===== src/rtl/sync_toggle_pkg.sv =====
// Shared helpers for the multi-channel toggle receiver: id-width sizing,
// round-robin channel search and the default synchroniser depth.
package sync_toggle_pkg;

    localparam int DEFAULT_STAGES = 2;
    localparam int MAX_CH         = 32;

    function automatic int id_width(input int ch);
        return (ch <= 1) ? 1 : $clog2(ch);
    endfunction

    // First set request after ptr, wrapping; scanning offsets downward lets the
    // nearest candidate overwrite any farther one.
    function automatic int rr_next(input logic [MAX_CH-1:0] req, input int ptr, input int ch);
        int idx;
        int pick;
        pick = 0;
        for (int k = MAX_CH; k >= 1; k--) begin
            if (k <= ch) begin
                idx = ptr + k;
                if (idx >= ch) begin
                    idx = idx - ch;
                end
                if (req[idx[4:0]]) begin
                    pick = idx;
                end
            end
        end
        return pick;
    endfunction

endpackage


===== src/rtl/sync_ndff_p.sv =====
// Single-bit STAGES-deep synchroniser with synchronous active-high reset.
module sync_ndff_p #(
    parameter int STAGES = 2
) (
    input  logic clk,
    input  logic rst,
    input  logic d,
    output logic q
);

    logic [STAGES-1:0] chain;

    always_ff @(posedge clk) begin
        if (rst) begin
            chain <= '0;
        end else begin
            chain <= {chain[STAGES-2:0], d};
        end
    end

    assign q = chain[STAGES-1];

endmodule


===== src/rtl/sync_toggle_rx_mc.sv =====
// Multi-channel toggle receiver: synchronise, edge-detect, count, and drain events
// round-robin. Optional macro SYNC_TOGGLE_RST_BLANK_EN blanks edges after reset.
module sync_toggle_rx_mc
    import sync_toggle_pkg::*;
#(
    parameter  int CH     = 4,
    parameter  int STAGES = DEFAULT_STAGES,
    parameter  int CNT_W  = 4,
    localparam int ID_W   = id_width(CH)
) (
    input  logic            clk,
    input  logic            rst,
    input  logic [CH-1:0]   tog_in,
    output logic [CH-1:0]   pulse_out,
    output logic            ev_valid,
    input  logic            ev_ready,
    output logic [ID_W-1:0] ev_ch,
    output logic [CH-1:0]   ovf,
    input  logic [CH-1:0]   ovf_clr
);

    localparam logic [CNT_W-1:0] PEND_MAX = {CNT_W{1'b1}};

    logic [CH-1:0]     sync_last;
    logic [CH-1:0]     prev;
    logic [CH-1:0]     tog_edge;
    logic [CH-1:0]     pend_nz;
    logic [CH-1:0]     ld_vec;
    logic [CH-1:0]     ovf_set;
    logic [CNT_W-1:0]  pend [CH];
    logic [ID_W-1:0]   rr_ptr;
    logic [ID_W-1:0]   sel;
    logic [MAX_CH-1:0] req_ext;
    logic              slot_free;
    logic              load;
    logic              blanking;

    for (genvar g = 0; g < CH; g++) begin : g_sync
        sync_ndff_p #(.STAGES(STAGES)) u_sync (
            .clk (clk),
            .rst (rst),
            .d   (tog_in[g]),
            .q   (sync_last[g])
        );
    end

`ifdef SYNC_TOGGLE_RST_BLANK_EN
    // Blank until the synchroniser and prev both carry post-reset levels.
    localparam int BLANK_W = $clog2(STAGES + 2);
    logic [BLANK_W-1:0] blank_cnt;

    always_ff @(posedge clk) begin
        if (rst) begin
            blank_cnt <= BLANK_W'(STAGES + 1);
        end else if (blank_cnt != '0) begin
            blank_cnt <= blank_cnt - 1'b1;
        end
    end

    assign blanking = (blank_cnt != '0);
`else
    assign blanking = 1'b0;
`endif

    always_comb begin
        tog_edge  = blanking ? '0 : (sync_last ^ prev);
        req_ext   = '0;
        for (int i = 0; i < CH; i++) begin
            pend_nz[i] = (pend[i] != '0);
        end
        req_ext[CH-1:0] = pend_nz;
        slot_free = !ev_valid || ev_ready;
        load      = slot_free && (|pend_nz);
        sel       = ID_W'(rr_next(req_ext, int'(rr_ptr), CH));
        ld_vec    = '0;
        if (load) begin
            ld_vec[sel] = 1'b1;
        end
        for (int i = 0; i < CH; i++) begin
            ovf_set[i] = tog_edge[i] && !ld_vec[i] && (pend[i] == PEND_MAX);
        end
    end

    always_ff @(posedge clk) begin
        if (rst) begin
            prev      <= '0;
            pulse_out <= '0;
            ovf       <= '0;
            ev_valid  <= 1'b0;
            ev_ch     <= '0;
            rr_ptr    <= ID_W'(CH - 1);
            for (int i = 0; i < CH; i++) begin
                pend[i] <= '0;
            end
        end else begin
            prev      <= sync_last;
            pulse_out <= tog_edge;
            ovf       <= ovf_set | (ovf & ~ovf_clr);
            // An arrival and a load on the same channel cancel out.
            for (int i = 0; i < CH; i++) begin
                if (tog_edge[i] && !ld_vec[i]) begin
                    if (pend[i] != PEND_MAX) begin
                        pend[i] <= pend[i] + 1'b1;
                    end
                end else if (!tog_edge[i] && ld_vec[i]) begin
                    pend[i] <= pend[i] - 1'b1;
                end
            end
            if (slot_free) begin
                ev_valid <= load;
                if (load) begin
                    ev_ch  <= sel;
                    rr_ptr <= sel;
                end
            end
        end
    end

endmodule


===== config.mk =====
export PLATFORM = ihp-sg13g2
export DESIGN_NAME = sync_toggle_rx_mc
export DESIGN_NICKNAME = d
export VERILOG_FILES = /design/src/rtl/sync_toggle_pkg.sv /design/src/rtl/sync_ndff_p.sv /design/src/rtl/sync_toggle_rx_mc.sv
export SDC_FILE = /design/constraint.sdc
export NUM_CORES = 1
export LEC_CHECK = 0
export BUFFER_PORTS_ARGS = -buffer_cell sg13g2_buf_2
export CAP_MARGIN = 0
export CORE_MARGIN = 35
export CORE_UTILIZATION = 63
export CTS_CLUSTER_DIAMETER = 60
export DETAILED_ROUTE_END_ITERATION = 10
export HOLD_SLACK_MARGIN = 0.02
export PLACE_DENSITY = 0.86
export RECOVER_POWER = 25
export SETUP_SLACK_MARGIN = 0.02
export SKIP_LAST_GASP = 1
export SYNTH_ARGS = -nofsm -noshare
export SYNTH_HDL_FRONTEND = slang
export SYNTH_SLANG_ARGS = --single-unit

===== constraint.sdc =====
create_clock -name clk -period 4.44 [get_ports clk]
set_input_delay 0.666 -clock clk [delete_from_list [all_inputs] [get_ports clk]]
set_output_delay 0.666 -clock clk [all_outputs]
set_load 0.05 [all_outputs]

===== ihp-sg13g2_excerpts/config.mk =====
# Some lines of ihp-sg13g2/config.mk
# A value set with ?= is a default, which the design's own settings replace.
export DONT_USE_CELLS += \
sg13g2_lgcp_1 \
sg13g2_sighold \
sg13g2_slgcp_1 \
sg13g2_dfrbp_2
export MIN_ROUTING_LAYER    ?= Metal2
export MAX_ROUTING_LAYER    ?= Metal5

===== ihp-sg13g2_excerpts/tech.lef =====
# Some lines of ihp-sg13g2/lef/sg13g2_tech.lef
LAYER Metal1
  TYPE ROUTING ;
  DIRECTION HORIZONTAL ;
  PITCH 0.42 ;
  WIDTH 0.16 ;
END Metal1
LAYER Metal2
  TYPE ROUTING ;
  DIRECTION VERTICAL ;
  PITCH 0.48 ;
  WIDTH 0.20 ;
END Metal2
LAYER Metal3
  TYPE ROUTING ;
  DIRECTION HORIZONTAL ;
  PITCH 0.42 ;
  WIDTH 0.20 ;
END Metal3
LAYER Metal4
  TYPE ROUTING ;
  DIRECTION VERTICAL ;
  PITCH 0.48 ;
  WIDTH 0.20 ;
END Metal4
LAYER Metal5
  TYPE ROUTING ;
  DIRECTION HORIZONTAL ;
  PITCH 0.42 ;
  WIDTH 0.20 ;
END Metal5
# Some lines of ihp-sg13g2/lef/sg13g2_stdcell.lef
SITE CoreSite
  CLASS CORE ;
  SIZE 0.48 BY 3.78 ;
END CoreSite

===== ihp-sg13g2_excerpts/setRC.tcl =====
# Some lines of ihp-sg13g2/setRC.tcl
# Resistance in kohm and capacitance in pF, per um of wire. Final timing uses extracted values instead.
set_layer_rc -layer Metal2 -resistance 2.53519E-03 -capacitance 1.69121E-04
set_layer_rc -layer Metal3 -resistance 1.54329E-03 -capacitance 1.82832E-04
set_layer_rc -layer Metal4 -resistance 6.31424E-04 -capacitance 1.66454E-04
set_layer_rc -layer Metal5 -resistance 6.84051E-04 -capacitance 8.57431E-05
set_wire_rc -signal -resistance 2.07259E-03 -capacitance 1.73072E-04
set_wire_rc -clock -resistance 2.48603E-03 -capacitance 1.44812E-04

===== ihp-sg13g2_excerpts/cells.lib =====
/* Parts of the Liberty data used for synthesis and timing (excerpt, values as in the source).
   Cells: for some kinds of gate, the type with the most instances after synthesis of the first run.
   Some cells of the worst setup path after layout of the first run are included. Some of that
   path's arcs have their delay table, with only the index points near the path's slews and loads.
   Other cells, attributes and tables are omitted. */
/* ihp-sg13g2/lib/sg13g2_stdcell_typ_1p20V_25C.lib */
library (sg13g2_stdcell_typ_1p20V_25C) {
  delay_model : table_lookup;
  capacitive_load_unit (1,pf);
  leakage_power_unit : "1pW";
  time_unit : "1ns";
  voltage_unit : "1V";
  nom_temperature : 25;
  nom_voltage : 1.2;
  operating_conditions (sg13g2_stdcell_typ_1p20V_25C) {
    process : 1;
    temperature : 25;
    voltage : 1.2;
  }
  lu_table_template (TIMING_DELAY_7x7ds1) {
    variable_1 : input_net_transition;
    variable_2 : total_output_net_capacitance;
  }
  cell (sg13g2_a21oi_1) {
    area : 9.072;
    cell_leakage_power : 114.477;
    pin (Y) {
      direction : "output";
      function : "!((A1*A2)+B1)";
    }
    pin (A1) {
      direction : "input";
      capacitance : 0.00301392;
      rise_capacitance : 0.00298592;
      fall_capacitance : 0.00304192;
    }
    pin (A2) {
      direction : "input";
      capacitance : 0.00304949;
      rise_capacitance : 0.00309582;
      fall_capacitance : 0.00300316;
    }
    pin (B1) {
      direction : "input";
      capacitance : 0.00287829;
      rise_capacitance : 0.0029488;
      fall_capacitance : 0.00280779;
    }
  }
  cell (sg13g2_a21oi_2) {
    area : 14.5152;
    pin (Y) {
      direction : "output";
      function : "!((A1*A2)+B1)";
      timing () {
        related_pin : "A2";
        timing_sense : negative_unate;
        timing_type : combinational;
        cell_fall (TIMING_DELAY_7x7ds1) {
          index_1 ("0.174, 0.3294");
          index_2 ("0.001, 0.0468");
          values ( \
            "0.0866366, 0.20758", \
            "0.11129, 0.26087" \
          );
        }
      }
    }
    pin (A1) {
      direction : "input";
      capacitance : 0.00581304;
      rise_capacitance : 0.00575811;
      fall_capacitance : 0.00586796;
    }
    pin (A2) {
      direction : "input";
      capacitance : 0.00608028;
      rise_capacitance : 0.00617136;
      fall_capacitance : 0.0059892;
    }
    pin (B1) {
      direction : "input";
      capacitance : 0.00564011;
      rise_capacitance : 0.00578165;
      fall_capacitance : 0.00549856;
    }
  }
  cell (sg13g2_dfrbpq_1) {
    area : 48.9888;
    cell_leakage_power : 510.516;
    pin (Q) {
      direction : "output";
      function : "IQ";
      timing () {
        related_pin : "CLK";
        timing_sense : non_unate;
        timing_type : rising_edge;
        cell_fall (TIMING_DELAY_7x7ds1) {
          index_1 ("0.0186, 0.0966, 0.174");
          index_2 ("0.0234, 0.039");
          values ( \
            "0.209118, 0.243731", \
            "0.246853, 0.281603", \
            "0.272107, 0.306819" \
          );
        }
      }
    }
    pin (CLK) {
      direction : "input";
      capacitance : 0.00276968;
      rise_capacitance : 0.00296935;
      fall_capacitance : 0.00253673;
    }
    pin (D) {
      direction : "input";
      capacitance : 0.00141962;
      rise_capacitance : 0.00140953;
      fall_capacitance : 0.00142972;
    }
    pin (RESET_B) {
      direction : "input";
      capacitance : 0.00508666;
      rise_capacitance : 0.00509659;
      fall_capacitance : 0.00507838;
    }
    ff (IQ,IQN) {
      clear : "RESET_B'";
      clocked_on : "CLK";
      next_state : "D";
    }
  }
  cell (sg13g2_mux2_1) {
    area : 18.144;
    pin (X) {
      direction : "output";
      function : "(!S*A0)+(S*A1)";
      timing () {
        related_pin : "A0";
        timing_sense : positive_unate;
        timing_type : combinational;
        cell_rise (TIMING_DELAY_7x7ds1) {
          index_1 ("0.0186, 0.0966, 0.174");
          index_2 ("0.001, 0.0234, 0.039");
          values ( \
            "0.0777625, 0.147273, 0.190965", \
            "0.112718, 0.182556, 0.226343", \
            "0.136505, 0.207222, 0.25115" \
          );
        }
      }
      timing () {
        related_pin : "A1";
        timing_sense : positive_unate;
        timing_type : combinational;
        cell_rise (TIMING_DELAY_7x7ds1) {
          index_1 ("0.174, 0.3294, 0.6408");
          index_2 ("0.001, 0.0234, 0.039");
          values ( \
            "0.128941, 0.206308, 0.25024", \
            "0.160148, 0.242939, 0.28699", \
            "0.203497, 0.297555, 0.341776" \
          );
        }
      }
    }
    pin (A0) {
      direction : "input";
      capacitance : 0.00278055;
      rise_capacitance : 0.00282301;
      fall_capacitance : 0.00273808;
    }
    pin (A1) {
      direction : "input";
      capacitance : 0.00288461;
      rise_capacitance : 0.0029269;
      fall_capacitance : 0.00284232;
    }
    pin (S) {
      direction : "input";
      capacitance : 0.00505031;
      rise_capacitance : 0.00509659;
      fall_capacitance : 0.00500403;
    }
  }
  cell (sg13g2_nand2_1) {
    area : 7.2576;
    cell_leakage_power : 81.2456;
    pin (Y) {
      direction : "output";
      function : "!(A*B)";
    }
    pin (A) {
      direction : "input";
      capacitance : 0.00288593;
      rise_capacitance : 0.00292764;
      fall_capacitance : 0.00284422;
    }
    pin (B) {
      direction : "input";
      capacitance : 0.00297812;
      rise_capacitance : 0.00309603;
      fall_capacitance : 0.0028602;
    }
  }
  cell (sg13g2_nand4_1) {
    area : 10.8864;
    pin (Y) {
      direction : "output";
      function : "!(A*B*C*D)";
      timing () {
        related_pin : "C";
        timing_sense : negative_unate;
        timing_type : combinational;
        cell_fall (TIMING_DELAY_7x7ds1) {
          index_1 ("0.3294, 0.6408");
          index_2 ("0.0234, 0.039");
          values ( \
            "0.359991, 0.487556", \
            "0.43981, 0.57861" \
          );
        }
      }
    }
    pin (A) {
      direction : "input";
      capacitance : 0.00287103;
      rise_capacitance : 0.00290247;
      fall_capacitance : 0.00283958;
    }
    pin (B) {
      direction : "input";
      capacitance : 0.00301034;
      rise_capacitance : 0.00310698;
      fall_capacitance : 0.00291369;
    }
    pin (C) {
      direction : "input";
      capacitance : 0.00302907;
      rise_capacitance : 0.00313842;
      fall_capacitance : 0.00291972;
    }
    pin (D) {
      direction : "input";
      capacitance : 0.00299934;
      rise_capacitance : 0.00312127;
      fall_capacitance : 0.00287742;
    }
  }
  cell (sg13g2_nor2_1) {
    area : 7.2576;
    cell_leakage_power : 82.9235;
    pin (Y) {
      direction : "output";
      function : "!(A+B)";
    }
    pin (A) {
      direction : "input";
      capacitance : 0.00304068;
      rise_capacitance : 0.00301218;
      fall_capacitance : 0.00306918;
    }
    pin (B) {
      direction : "input";
      capacitance : 0.00291906;
      rise_capacitance : 0.00299277;
      fall_capacitance : 0.00284534;
    }
  }
  cell (sg13g2_nor3_1) {
    area : 9.072;
    pin (Y) {
      direction : "output";
      function : "!(A+B+C)";
      timing () {
        related_pin : "B";
        timing_sense : negative_unate;
        timing_type : combinational;
        cell_rise (TIMING_DELAY_7x7ds1) {
          index_1 ("0.0966, 0.174, 0.3294, 0.6408");
          index_2 ("0.001, 0.0234");
          values ( \
            "0.0964829, 0.298894", \
            "0.112423, 0.325133", \
            "0.133441, 0.375226", \
            "0.161297, 0.45986" \
          );
        }
      }
    }
    pin (A) {
      direction : "input";
      capacitance : 0.00301098;
      rise_capacitance : 0.00297013;
      fall_capacitance : 0.00305182;
    }
    pin (B) {
      direction : "input";
      capacitance : 0.00302226;
      rise_capacitance : 0.00301265;
      fall_capacitance : 0.00303188;
    }
    pin (C) {
      direction : "input";
      capacitance : 0.00289876;
      rise_capacitance : 0.00297618;
      fall_capacitance : 0.00282134;
    }
  }
  cell (sg13g2_nor4_2) {
    area : 21.7728;
    pin (Y) {
      direction : "output";
      function : "!(A+B+C+D)";
      timing () {
        related_pin : "A";
        timing_sense : negative_unate;
        timing_type : combinational;
        cell_rise (TIMING_DELAY_7x7ds1) {
          index_1 ("0.0186, 0.0966, 0.174");
          index_2 ("0.001, 0.0468");
          values ( \
            "0.111204, 0.386114", \
            "0.13666, 0.41212", \
            "0.153314, 0.431654" \
          );
        }
      }
    }
    pin (A) {
      direction : "input";
      capacitance : 0.00575888;
      rise_capacitance : 0.00569235;
      fall_capacitance : 0.0058254;
    }
    pin (B) {
      direction : "input";
      capacitance : 0.00571716;
      rise_capacitance : 0.00569981;
      fall_capacitance : 0.0057345;
    }
    pin (C) {
      direction : "input";
      capacitance : 0.00567206;
      rise_capacitance : 0.00570015;
      fall_capacitance : 0.00564397;
    }
    pin (D) {
      direction : "input";
      capacitance : 0.00553397;
      rise_capacitance : 0.00571868;
      fall_capacitance : 0.00534926;
    }
  }
  cell (sg13g2_o21ai_1) {
    area : 9.072;
    cell_leakage_power : 126.64;
    pin (Y) {
      direction : "output";
      function : "!((A1+A2)*B1)";
    }
    pin (A1) {
      direction : "input";
      capacitance : 0.00337155;
      rise_capacitance : 0.00346418;
      fall_capacitance : 0.00327892;
    }
    pin (A2) {
      direction : "input";
      capacitance : 0.0033406;
      rise_capacitance : 0.00352754;
      fall_capacitance : 0.00315366;
    }
    pin (B1) {
      direction : "input";
      capacitance : 0.00320963;
      rise_capacitance : 0.00329962;
      fall_capacitance : 0.00311964;
    }
  }
}

== Word-level counts from Yosys, hierarchy flattened ==
Memories as Yosys holds them, arrays and structs flattened.
Cells that the tools add are included.
Word-level totals
  register bits after elaboration: 25
  memory bits (writable): 16
  word-level logic and storage cells: 148
  memories: 1
Memory list
  pend: depth 4, bits a word 4, rd ports 4, clocked after Yosys merged registers in 0, write ports 4, line sync_toggle_rx_mc.sv:30  | logic [CNT_W-1:0] pend [CH];
Cells by class
  add/subtract/negate cells: 16
  magnitude comparators: 10
  equality and inequality tests: 8
  muxes and demuxes: 61
  bitwise logic cells: 12
  reductions and logical operators: 30
Operators by type and width (count)
  1-bit two-way mux: 39
  4-bit two-way mux: 9
  5-bit by 6-bit < comparator with 1-bit output, second input constant: 4
  1-bit binary-select mux with 5-bit select: 4
  5-bit two-way mux: 4
  4-bit by 1-bit adder with 4-bit output, second input constant: 4
  4-bit equality test, second input constant: 4
  4-bit != test, second input constant: 4
  4-bit nonzero test: 4
  4-bit by 1-bit subtractor with 4-bit output, second input constant: 4
  1-bit logical AND: 14
  3-bit by 3-bit subtractor with 4-bit output, second input constant: 3
  3-bit greater-or-equal comparator, second input constant: 3
  1-bit logical NOT: 9
  2-bit two-way mux: 4
  1-bit OR: 8
  2-bit by 2-bit adder with 3-bit output, second input constant: 2
  4-bit by 3-bit subtractor with 5-bit output, second input constant: 1
  2-bit by 3-bit adder with 4-bit output, second input constant: 1
  4-bit AND: 1
  4-bit by 3-bit greater-or-equal comparator with 1-bit output, second input constant: 1
  4-bit inverter: 1
  4-bit OR: 1
  4-bit OR reduction: 1
  7 further kinds: 7

== Logic depth before layout (Yosys ltp) ==
Gate-level depths: netlist of the first run.
  word-level depth: 21
  mapped depth: 10

== Modules after synthesis ==
A second synthesis of the first run with hierarchy kept.
Unflattened totals
  cell total of the unflattened synthesis: 235
  area, all modules: 3960.8 µm²
By module, submodules not included
  sync_toggle_rx_mc: times used 1, cells each 215, area an instance 3467.3 µm²
  sync_ndff_p: times used 4, cells each 5, area an instance 123.4 µm²

== Worst setup path before layout of the first run ==
Ideal clock, no wire load.
  path kind: input-to-reg
  from: in ev_ready
  to: mem pend[2][1]
  library setup time: 0.119 ns
  data arrival time: 1.573 ns
  data required time: 4.321 ns
  path slack: 2.748 ns
  stages: 7
  path buffers: 1
  cells stage by stage: nand2b_1 > and2_1 > buf_1 > nand4_1 > nor3_1 > mux2_1 > mux2_1
RTL lines
  start: declaration: line sync_toggle_rx_mc.sv:16  | input logic ev_ready,
  end: declaration: line sync_toggle_rx_mc.sv:30

== Use of the excerpt's cells after synthesis of the first run ==
Instances and area
  dfrbpq_1: count 41, total area 2008.5 µm²
  a21oi_1: count 23, total area 208.7 µm²
  nor2_1: count 23, total area 166.9 µm²
  nand2_1: count 20, total area 145.2 µm²
  o21ai_1: count 15, total area 136.1 µm²
  nand4_1: count 6, total area 65.3 µm²
  mux2_1: count 5, total area 90.7 µm²
  nor3_1: count 5, total area 45.4 µm²
  nor4_2: count 3, total area 65.3 µm²
  a21oi_2: count 1, total area 14.5 µm²
  types not in the excerpt (22): count 111, total area 1113.9 µm²
  all cells: count 253, total area 4060.5 µm²

== Cell delays on the worst setup path of the routed design of the first run ==
With extracted wires. A load is pins plus wire; the timer also models wire resistance, so a delay can differ from the table's value at that load.
Launch
  path kind: reg-to-reg
  launch clock arrival: 0.2205 ns
Arcs
  dfrbpq_1: timing arc CLK->Q, edges rise->fall, wire delay to the input 0.0000 ns, input slew 0.0449 ns, fanout 7, load 0.0377 pF, arc delay 0.2533 ns, arrival at the output 0.4738 ns
  nor4_2: timing arc A->Y, edges fall->rise, wire delay to the input 0.0005 ns, input slew 0.1206 ns, fanout 5, load 0.0264 pF, arc delay 0.2952 ns, arrival at the output 0.7694 ns
  a21oi_2: timing arc A2->Y, edges rise->fall, wire delay to the input 0.0003 ns, input slew 0.2746 ns, fanout 2, load 0.0084 pF, arc delay 0.1252 ns, arrival at the output 0.8949 ns
  a221oi_1: timing arc B2->Y, edges fall->rise, wire delay to the input 0.0000 ns, input slew 0.0820 ns, fanout 6, load 0.0279 pF, arc delay 0.3713 ns, arrival at the output 1.2663 ns
  nand4_1: timing arc C->Y, edges rise->fall, wire delay to the input 0.0002 ns, input slew 0.3994 ns, fanout 6, load 0.0245 pF, arc delay 0.3870 ns, arrival at the output 1.6535 ns
  nor3_1: timing arc B->Y, edges fall->rise, wire delay to the input 0.0003 ns, input slew 0.3164 ns, fanout 3, load 0.0111 pF, arc delay 0.2397 ns, arrival at the output 1.8934 ns
  mux2_1: timing arc A1->X, edges rise->rise, wire delay to the input 0.0001 ns, input slew 0.2050 ns, fanout 1, load 0.0065 pF, arc delay 0.1545 ns, arrival at the output 2.0480 ns
  mux2_1: timing arc A0->X, edges rise->rise, wire delay to the input 0.0001 ns, input slew 0.0508 ns, fanout 1, load 0.0042 pF, arc delay 0.1020 ns, arrival at the output 2.1501 ns
End of the path
  data arrival time: 2.1501 ns
  data required time: 4.5422 ns
  path slack: 2.3921 ns

==> metrics.md, run 1 <==
| Metric | Value |
|---|---|
| Detailed router's first-iteration violation count | `184` |
| Worst-margin pin slew | `438 ps` |
| Max-fanout violation count | `0` |
| Power density over the cells | `247 nW/um2` |
| Data required time at the worst endpoint | `4540 ps` |
| Max-slew headroom at the worst pin | `0.825` |
| Worst-path maximum fanout | `7` |
| Antenna violations before repair | `0` |
| DRC viols | `0` |
| Synthesized cell area | `4060 um2` |
| Register-to-Register Path Depth | `7` |
| Result of the run | `finished, final reports clean` |
| Number of I/O pins | `22` |
| Leak | `107 nW` |
| Number of nets in the finished design | `333` |
| Overall overflow remaining after global route | `0` |
| Remaining antenna violation count | `0` |
| Max-cap violations | `0` |
| Root buffer cell | `sg13g2_buf_4` |
| Clock network power share | `0.142` |
| Placement-stage cell area | `4500 um2` |
| Clock tree skew after final layout | `4.23 ps` |
| Part of the total power dissipated in combinational logic | `0.336` |
| Class of the most critical setup path | `flip-flop to flip-flop` |
| Hold-critical path depth | `1` |
| Clock latency on the worst-skew pair | `220 ps` |
| RD Place Congestion | `0.491` |
| CTS sink cnt | `41` |
| First-pass iteration count of the detailed router | `4` |
| Pin count of the biggest net entering global routing | `9` |
| Worst setup SP type | `flip-flop` |
| Number of slew-limit violations in the final report | `0` |
| Switching Share | `0.308` |
| Detailed Place HPWL | `5.45 mm` |
| Maximum achievable frequency | `488 MHz` |
| Port Buffer Count | `21` |
| Vias | `1915` |
| Minimum period implied by the final worst setup slack | `2050 ps` |
| Fraction of final layout cells with drive strength greater than 1 | `0.0979` |
| Synth unique cells | `32` |
| Mean area per synthesized cell | `16.0 um2` |
| Number of flip-flops and latches in the synthesized netlist | `41` |
| Share of synthesized area occupied by flip-flops and latches | `0.495` |
| Main synth FF type | `sg13g2_dfrbpq_1` |
| Power Internal | `0.795 mW` |
| Post-route standard cell area excluding fillers | `4660 um2` |
| Area occupied by multi-input gates | `1870 um2` |
| Setup bufs post-CTS | `0` |
| Height of the chip | `150 um` |
| FF-to-FF End | `pend[2][1]` |
| Starting density of the core | `0.670` |
| Hold endpoint | `g_sync[3].u_sync.chain[1]` |
| Peak ir drop on the vdd network | `1.84 mV` |
| Metal3 routed wirelength | `2.87 mm` |
| Yosys warning count | `1` |
| Register-to-register setup slack | `2390 ps` |
| Synthesized instance count | `253` |
| Number of global-route vias before repair | `1889` |
| Arrival time worst endpoint | `2150 ps` |
| Average via count per standard cell | `5.86` |
| Setup repair after global routing missed its margin | `false` |
| Total length of routed Metal4 wires | `217 um` |
| Num rows | `20` |
| Full die area | `22600 um2` |
| Number of hold buffers added after CTS | `0` |
| Global routing usage summed across all routing layers | `0.0441` |
| Routed wire length | `7.03 mm` |
| TritonCTS clock tree | `done` |
| Tap cells | `0` |
| Ratio of final minimum period to clock period | `0.461` |
| Number of H-tree levels | `3` |
| Maximum clock path buffer count | `2` |
| Antenna cells | `0` |
| Number of gates resized after cts | `0` |
| Number of buffers created by CTS | `9` |
| Signed area change from the synthesized netlist to the final layout | `14.8%` |
| Placeable core region | `6060 um2` |
| Filler instances | `292` |
| Setup violation total in the final timing report | `0` |
| Startpoint of the most critical register-to-register path | `pend[0][2]` |
| WL/cell | `21.5 um` |
| Startpoint of the tightest hold check path | `g_sync[3].u_sync.chain[0]` |
| Type of the tightest min-delay check | `flip-flop to flip-flop` |
| Clock input transition at the sequential cells of the worst setup and hold paths | `40 ps` |
| Fraction of power consumed by sequential logic | `0.522` |
| Total negative slack | `0 ps` |
| Setup crit end kind | `flip-flop` |
| Final Hold Fails | `0` |
| Length of routed wiring on Metal2 | `3.95 mm` |
| Die width | `150 um` |
| Wire length of the first global-routing pass | `11.3 mm` |
| Sw Pwr | `0.354 mW` |
| Footprint of the flip-flops and latches | `2010 um2` |
| Top routing layer in use | `Metal4` |
## worst max-delay path by stage
stage | endpoint | startpoint | slack, ps
detailed placement | pend[2][1] | pend[1][1] | 2450
global placement | pend[2][1] | pend[0][2] | 2460
CTS | pend[2][1] | pend[1][1] | 2420
floorplan | pend[2][1] | ev_ready | 2750
global route | pend[2][1] | pend[0][2] | 2220
finish | pend[2][1] | pend[0][2] | 2390
## cell usage after synthesis, types with 5 or more instances
master | count | area [um2]
sg13g2_dfrbpq_1 | 41 | 2010
sg13g2_a21oi_1 | 23 | 209
sg13g2_nor2_1 | 23 | 167
sg13g2_nand2_1 | 20 | 145
sg13g2_nor2b_1 | 15 | 136
sg13g2_o21ai_1 | 15 | 136
sg13g2_and2_1 | 14 | 127
sg13g2_a221oi_1 | 11 | 160
sg13g2_buf_1 | 10 | 72.6
sg13g2_inv_1 | 10 | 54.4
sg13g2_nand2b_1 | 9 | 81.6
sg13g2_nand3_1 | 9 | 81.6
sg13g2_nand4_1 | 6 | 65.3
sg13g2_mux2_1 | 5 | 90.7
sg13g2_nor3_1 | 5 | 45.4
## metrics by stage
stage          worst slack [ps]  power [mW]  utilization  hold WS (ps)  instances
6_report                   2390        1.15        0.769           264        327
5_1_grt                    2220        1.21        0.769           278        327
4_1_cts                    2420        1.15        0.770           271        327
3_5_place_dp               2450       0.985        0.742           254        311
3_3_place_gp               2460       0.973        0.742           249        311
2_1_floorplan              2750       0.914            -           246        293
## cell type report
class / instances / share of cell area
repair buffers: 32 / 0.0568
tie cells: 41 / 0.0638
multi-input cells: 187 / 0.401
flip-flops and latches: 41 / 0.431
inverters: 10 / 0.0117
clock buffers: 9 / 0.0280
clock inverters: 7 / 0.00817
## critical path, cell delays in order, from the launching register on
cell             delay (ps)
sg13g2_dfrbpq_1         250
sg13g2_nor4_2           300
sg13g2_a21oi_2          130
sg13g2_a221oi_1         370
sg13g2_nand4_1          390
sg13g2_nor3_1           240
sg13g2_mux2_1           150
sg13g2_mux2_1           100
## cells in the final DEF, fill, tap and decap left out
master,instances
sg13g2_dfrbpq_1,41
sg13g2_tiehi,41
sg13g2_a21oi_1,23
sg13g2_nor2_1,23
sg13g2_nand2_1,20
sg13g2_buf_2,18
sg13g2_inv_1,17
sg13g2_o21ai_1,15
sg13g2_nor2b_1,15
sg13g2_and2_1,14
sg13g2_buf_1,14
sg13g2_a221oi_1,11
sg13g2_nand2b_1,9
sg13g2_nand3_1,9
sg13g2_buf_4,9
sg13g2_nand4_1,6
sg13g2_nor3_1,5
sg13g2_mux2_1,5
sg13g2_or3_1,4
sg13g2_a22oi_1,4
sg13g2_nor4_2,3
sg13g2_or2_1,3
sg13g2_nor4_1,3
sg13g2_a21o_1,3
sg13g2_or4_1,2
sg13g2_nand3b_1,2
sg13g2_xor2_1,2
sg13g2_xnor2_1,2
sg13g2_a21oi_2,1
sg13g2_or2_2,1
sg13g2_and4_1,1
sg13g2_and3_1,1
## state kept, by name (all words and copies together) (netlist names)
name and flops:
pend 16, prev 4, ev_ch 2, rr_ptr 2
pulse_out 4, ovf 4, ev_valid 1, g_sync.u_sync.chain 8
## power by group through the flow
| stage | Sequential [mW] | Clock (mW) | Combinational, mW |
|---|---|---|---|
| 3_3_place_gp | 0.603 | 0 | 0.369 |
| 4_1_cts | 0.599 | 0.171 | 0.381 |
| 3_5_place_dp | 0.605 | 0 | 0.379 |
| 5_1_grt | 0.602 | 0.186 | 0.425 |
| 2_1_floorplan | 0.613 | 0 | 0.300 |
| 6_report | 0.600 | 0.164 | 0.386 |
## layer usage
metal   global-route usage  up-vias
Metal1                   -     1024
Metal2               0.116      853
Metal3              0.0655       38
Metal4                   0        0
Metal5                   0        -
## cell families after synthesis
group / Yosys count / share of synthesized area
buffers and inverters: 24 / 0.0438
and+or+nand+nor: 121 / 0.275
xor gates and xnor gates: 4 / 0.0143
AOI/OAI and AO/OA: 57 / 0.148
DFF: 41 / 0.495
muxes: 5 / 0.0223
other: 1 / 0.00179
Power figures use the tool's default switching activity.
==> run 2, diff against run 1 <==
CORE_ASPECT_RATIO = 1.75   (was unset)
CORE_UTILIZATION = 59   (was 63)
PLACE_DENSITY = 0.82   (was 0.86)
clock period = 2.1 ns   (was 4.44 ns; I/O delays follow)
==> run 2 against run 1 <==
  * Design area increased by 0.66%
  * Combinational power increased by 120%
  * Core utilization decreased by 5.9 points
  * Register-to-register slack got worse by 2200 ps
  * Largest power group unchanged
  * Highest routed layer is now Metal5
==> metrics.md, run 2 (synthesized netlist as in run 1, its figures left out) <==
| Metric | Value |
|---|---|
| Setup crit end kind | `flip-flop` |
| Worst-path maximum fanout | `8 (+1)` |
| Reg with most FFs | `pend` |
| Data required time at the worst endpoint | `2210 ps (-2330 ps)` |
| Detailed Place HPWL | `5.64 mm (+3.4%)` |
| Cell-by-cell listing of the critical path | `nor4_2, a221oi_1, or2_1, a221oi_1, nor2_1, a21oi_1, mux2_1` |
| Antenna cells | `0 (unchanged)` |
| Vias | `1919 (+0.21%)` |
| Final hold slack | `238 ps (-26.1 ps)` |
| Number of slew-limit violations in the final report | `0 (unchanged)` |
| Die width | `133 um (-12%)` |
| Setup repair after global routing missed its margin | `false` |
| Wire length of the first global-routing pass | `11.0 mm (-2.6%)` |
| Starting density of the core | `0.615 (-0.0552)` |
| Tap cells | `0 (unchanged)` |
| Clock latency on the worst-skew pair | `230 ps (about the same)` |
| Max-slew headroom at the worst pin | `0.811 (-0.0143)` |
| Ratio of final minimum period to clock period | `0.900 (+0.439)` |
| Leak | `136 nW (+27%)` |
| Antenna violations before repair | `0 (unchanged)` |
| Largest register FFs | `16 (unchanged)` |
| First-pass iteration count of the detailed router | `4 (unchanged)` |
| DRC viols | `0 (unchanged)` |
| Setup bufs post-CTS | `0 (unchanged)` |
| Worst setup SP type | `flip-flop` |
| Global routing usage summed across all routing layers | `0.0421 (-0.00191)` |
| Height of the chip | `180 um (+20%)` |
| Number of global-route vias before repair | `1747 (-7.5%)` |
| Placement-stage cell area | `4530 um2 (+0.65%)` |
| Registers with the highest flip-flop counts | `pend (16), g_sync.u_sync.chain (8)` |
| Full die area | `23900 um2 (+5.6%)` |
| Metal2 routing resource usage after global routing | `0.128 (+0.0120)` |
| Total negative slack | `0 ps (unchanged)` |
| Slowest cell delay on critical path | `420 ps (+30 ps)` |
| Final Hold Fails | `0 (unchanged)` |
| Root buffer cell | `sg13g2_buf_4` |
| Maximum clock path buffer count | `2 (unchanged)` |
| Overall overflow remaining after global route | `0 (unchanged)` |
| Post-route standard cell area excluding fillers | `4690 um2 (+0.66%)` |
| Number of I/O pins | `22 (unchanged)` |
| Detailed router's first-iteration violation count | `101 (-45%)` |
| Family with the most delay on the worst path | `compound AO/OA/AOI/OAI gates` |
| Power density over the cells | `523 nW/um2 (+110%)` |
| Total placed cells including tap cells | `315 (+1.3%)` |
| Total length of routed Metal4 wires | `455 um (+110%)` |
| Max-fanout violation count | `0 (unchanged)` |
| Type of the tightest min-delay check | `input pin to flip-flop` |
| CTS sink cnt | `41 (unchanged)` |
| Pin count of the biggest net entering global routing | `9 (unchanged)` |
| Commonest cells after routing, fill and taps aside | `sg13g2_dfrbpq_1 (41), sg13g2_tiehi (41), sg13g2_a21oi_1 (23), sg13g2_nor2_1 (23), sg13g2_nand2_1 (20)` |
| Final cell count without fillers | `331 (+1.2%)` |
| Remaining antenna violation count | `0 (unchanged)` |
| Slowest stage cell, crit path | `sg13g2_a221oi_1` |
| Max-cap violations | `0 (unchanged)` |
| Metal3 routed wirelength | `2.40 mm (-16%)` |
| Result of the run | `finished, final reports clean` |
| Num rows | `28 (+40%)` |
| Filler instances | `347 (+19%)` |
| TritonCTS clock tree | `done` |
| Number of buffers created by CTS | `9 (unchanged)` |
| Setup violation total in the final timing report | `0 (unchanged)` |
| Clock tree skew after final layout | `3.98 ps (-0.242 ps)` |
| Clock input transition at the sequential cells of the worst setup and hold paths | `40 ps (about the same)` |
| RD Place Congestion | `0.475 (-3.3%)` |
| Most crowded layer after global routing | `Metal2` |
| Peak ir drop on the vdd network | `4.46 mV (+140%)` |
| GR Layer Usage Metal3 | `0.0499 (-0.0155)` |
| Length of routed wiring on Metal2 | `4.25 mm (+7.6%)` |
| Fraction of final layout cells with drive strength greater than 1 | `0.0997 (+0.00184)` |
| GR Layer Usage Metal4 | `0 (unchanged)` |
| Class of the most critical setup path | `flip-flop to flip-flop` |
| Number of nets in the finished design | `337 (+1.2%)` |
| Port Buffer Count | `21 (unchanged)` |
| Signed area change from the synthesized netlist to the final layout | `15.5%` |
| Number of H-tree levels | `3 (unchanged)` |
| Placeable core region | `6600 um2 (+9.0%)` |
| Worst-margin pin slew | `474 ps (+35.8 ps)` |
| Number of gates resized after cts | `0 (unchanged)` |
| Number of hold buffers added after CTS | `0 (unchanged)` |
| Routed wire length | `7.16 mm (+1.8%)` |
| Minimum period implied by the final worst setup slack | `1890 ps (-158 ps)` |
| Post-Route Utilization | `0.710 (-0.0587)` |
| Average via count per standard cell | `5.80 (-1.0%)` |
| WL/cell | `21.6 um (+0.60%)` |
| Buf+Inv Stages, Crit Path | `0 (unchanged)` |
| Maximum achievable frequency | `529 MHz (+8.4%)` |
| Crit-path most repeated cell | `sg13g2_a221oi_1` |
| Arrival time worst endpoint | `2000 ps (-150 ps)` |
## run 2: worst paths after layout
path | start | to | slack, ps | cells past startpoint
max | pend[0][2] | pend[1][0] | 210 | 7
min | tog_in[2] | g_sync[2].u_sync.chain[0] | 240 | 2
max reg2reg | pend[0][2] | pend[1][0] | 210 | 7
min reg2reg | g_sync[3].u_sync.chain[0] | g_sync[3].u_sync.chain[1] | 260 | 1
## run 2: routing by layer
layer,up-vias,part of all wire
Metal5,-,0.0075
Metal4,7,0.064
Metal3,62,0.34
Metal2,816,0.59
Metal1,1034,-
## run 2: where the power goes
part           internal [mW]  switching, mW
Clock                  0.167          0.179
Combinational          0.328          0.515
Sequential              1.20         0.0630
## run 2: through the flow
stage,total power [mW],setup WS [ps]
after global placement,2.08,312
after detailed placement,2.11,259
after floorplan,1.93,461
after global routing,2.58,89.6
final,2.45,211
after CTS,2.46,240
## run 2: final cells by class
cell class / instances / area (um2) / share of cell area
Sequential cell: 41 / 2010 / 0.428
Multi-Input combinational cell: 187 / 1870 / 0.398
Tie cell: 41 / 298 / 0.0634
Timing Repair Buffer: 36 / 296 / 0.0630
Clock buffer: 9 / 131 / 0.0278
Inverter: 10 / 54.4 / 0.0116
Clock inverter: 7 / 38.1 / 0.00812
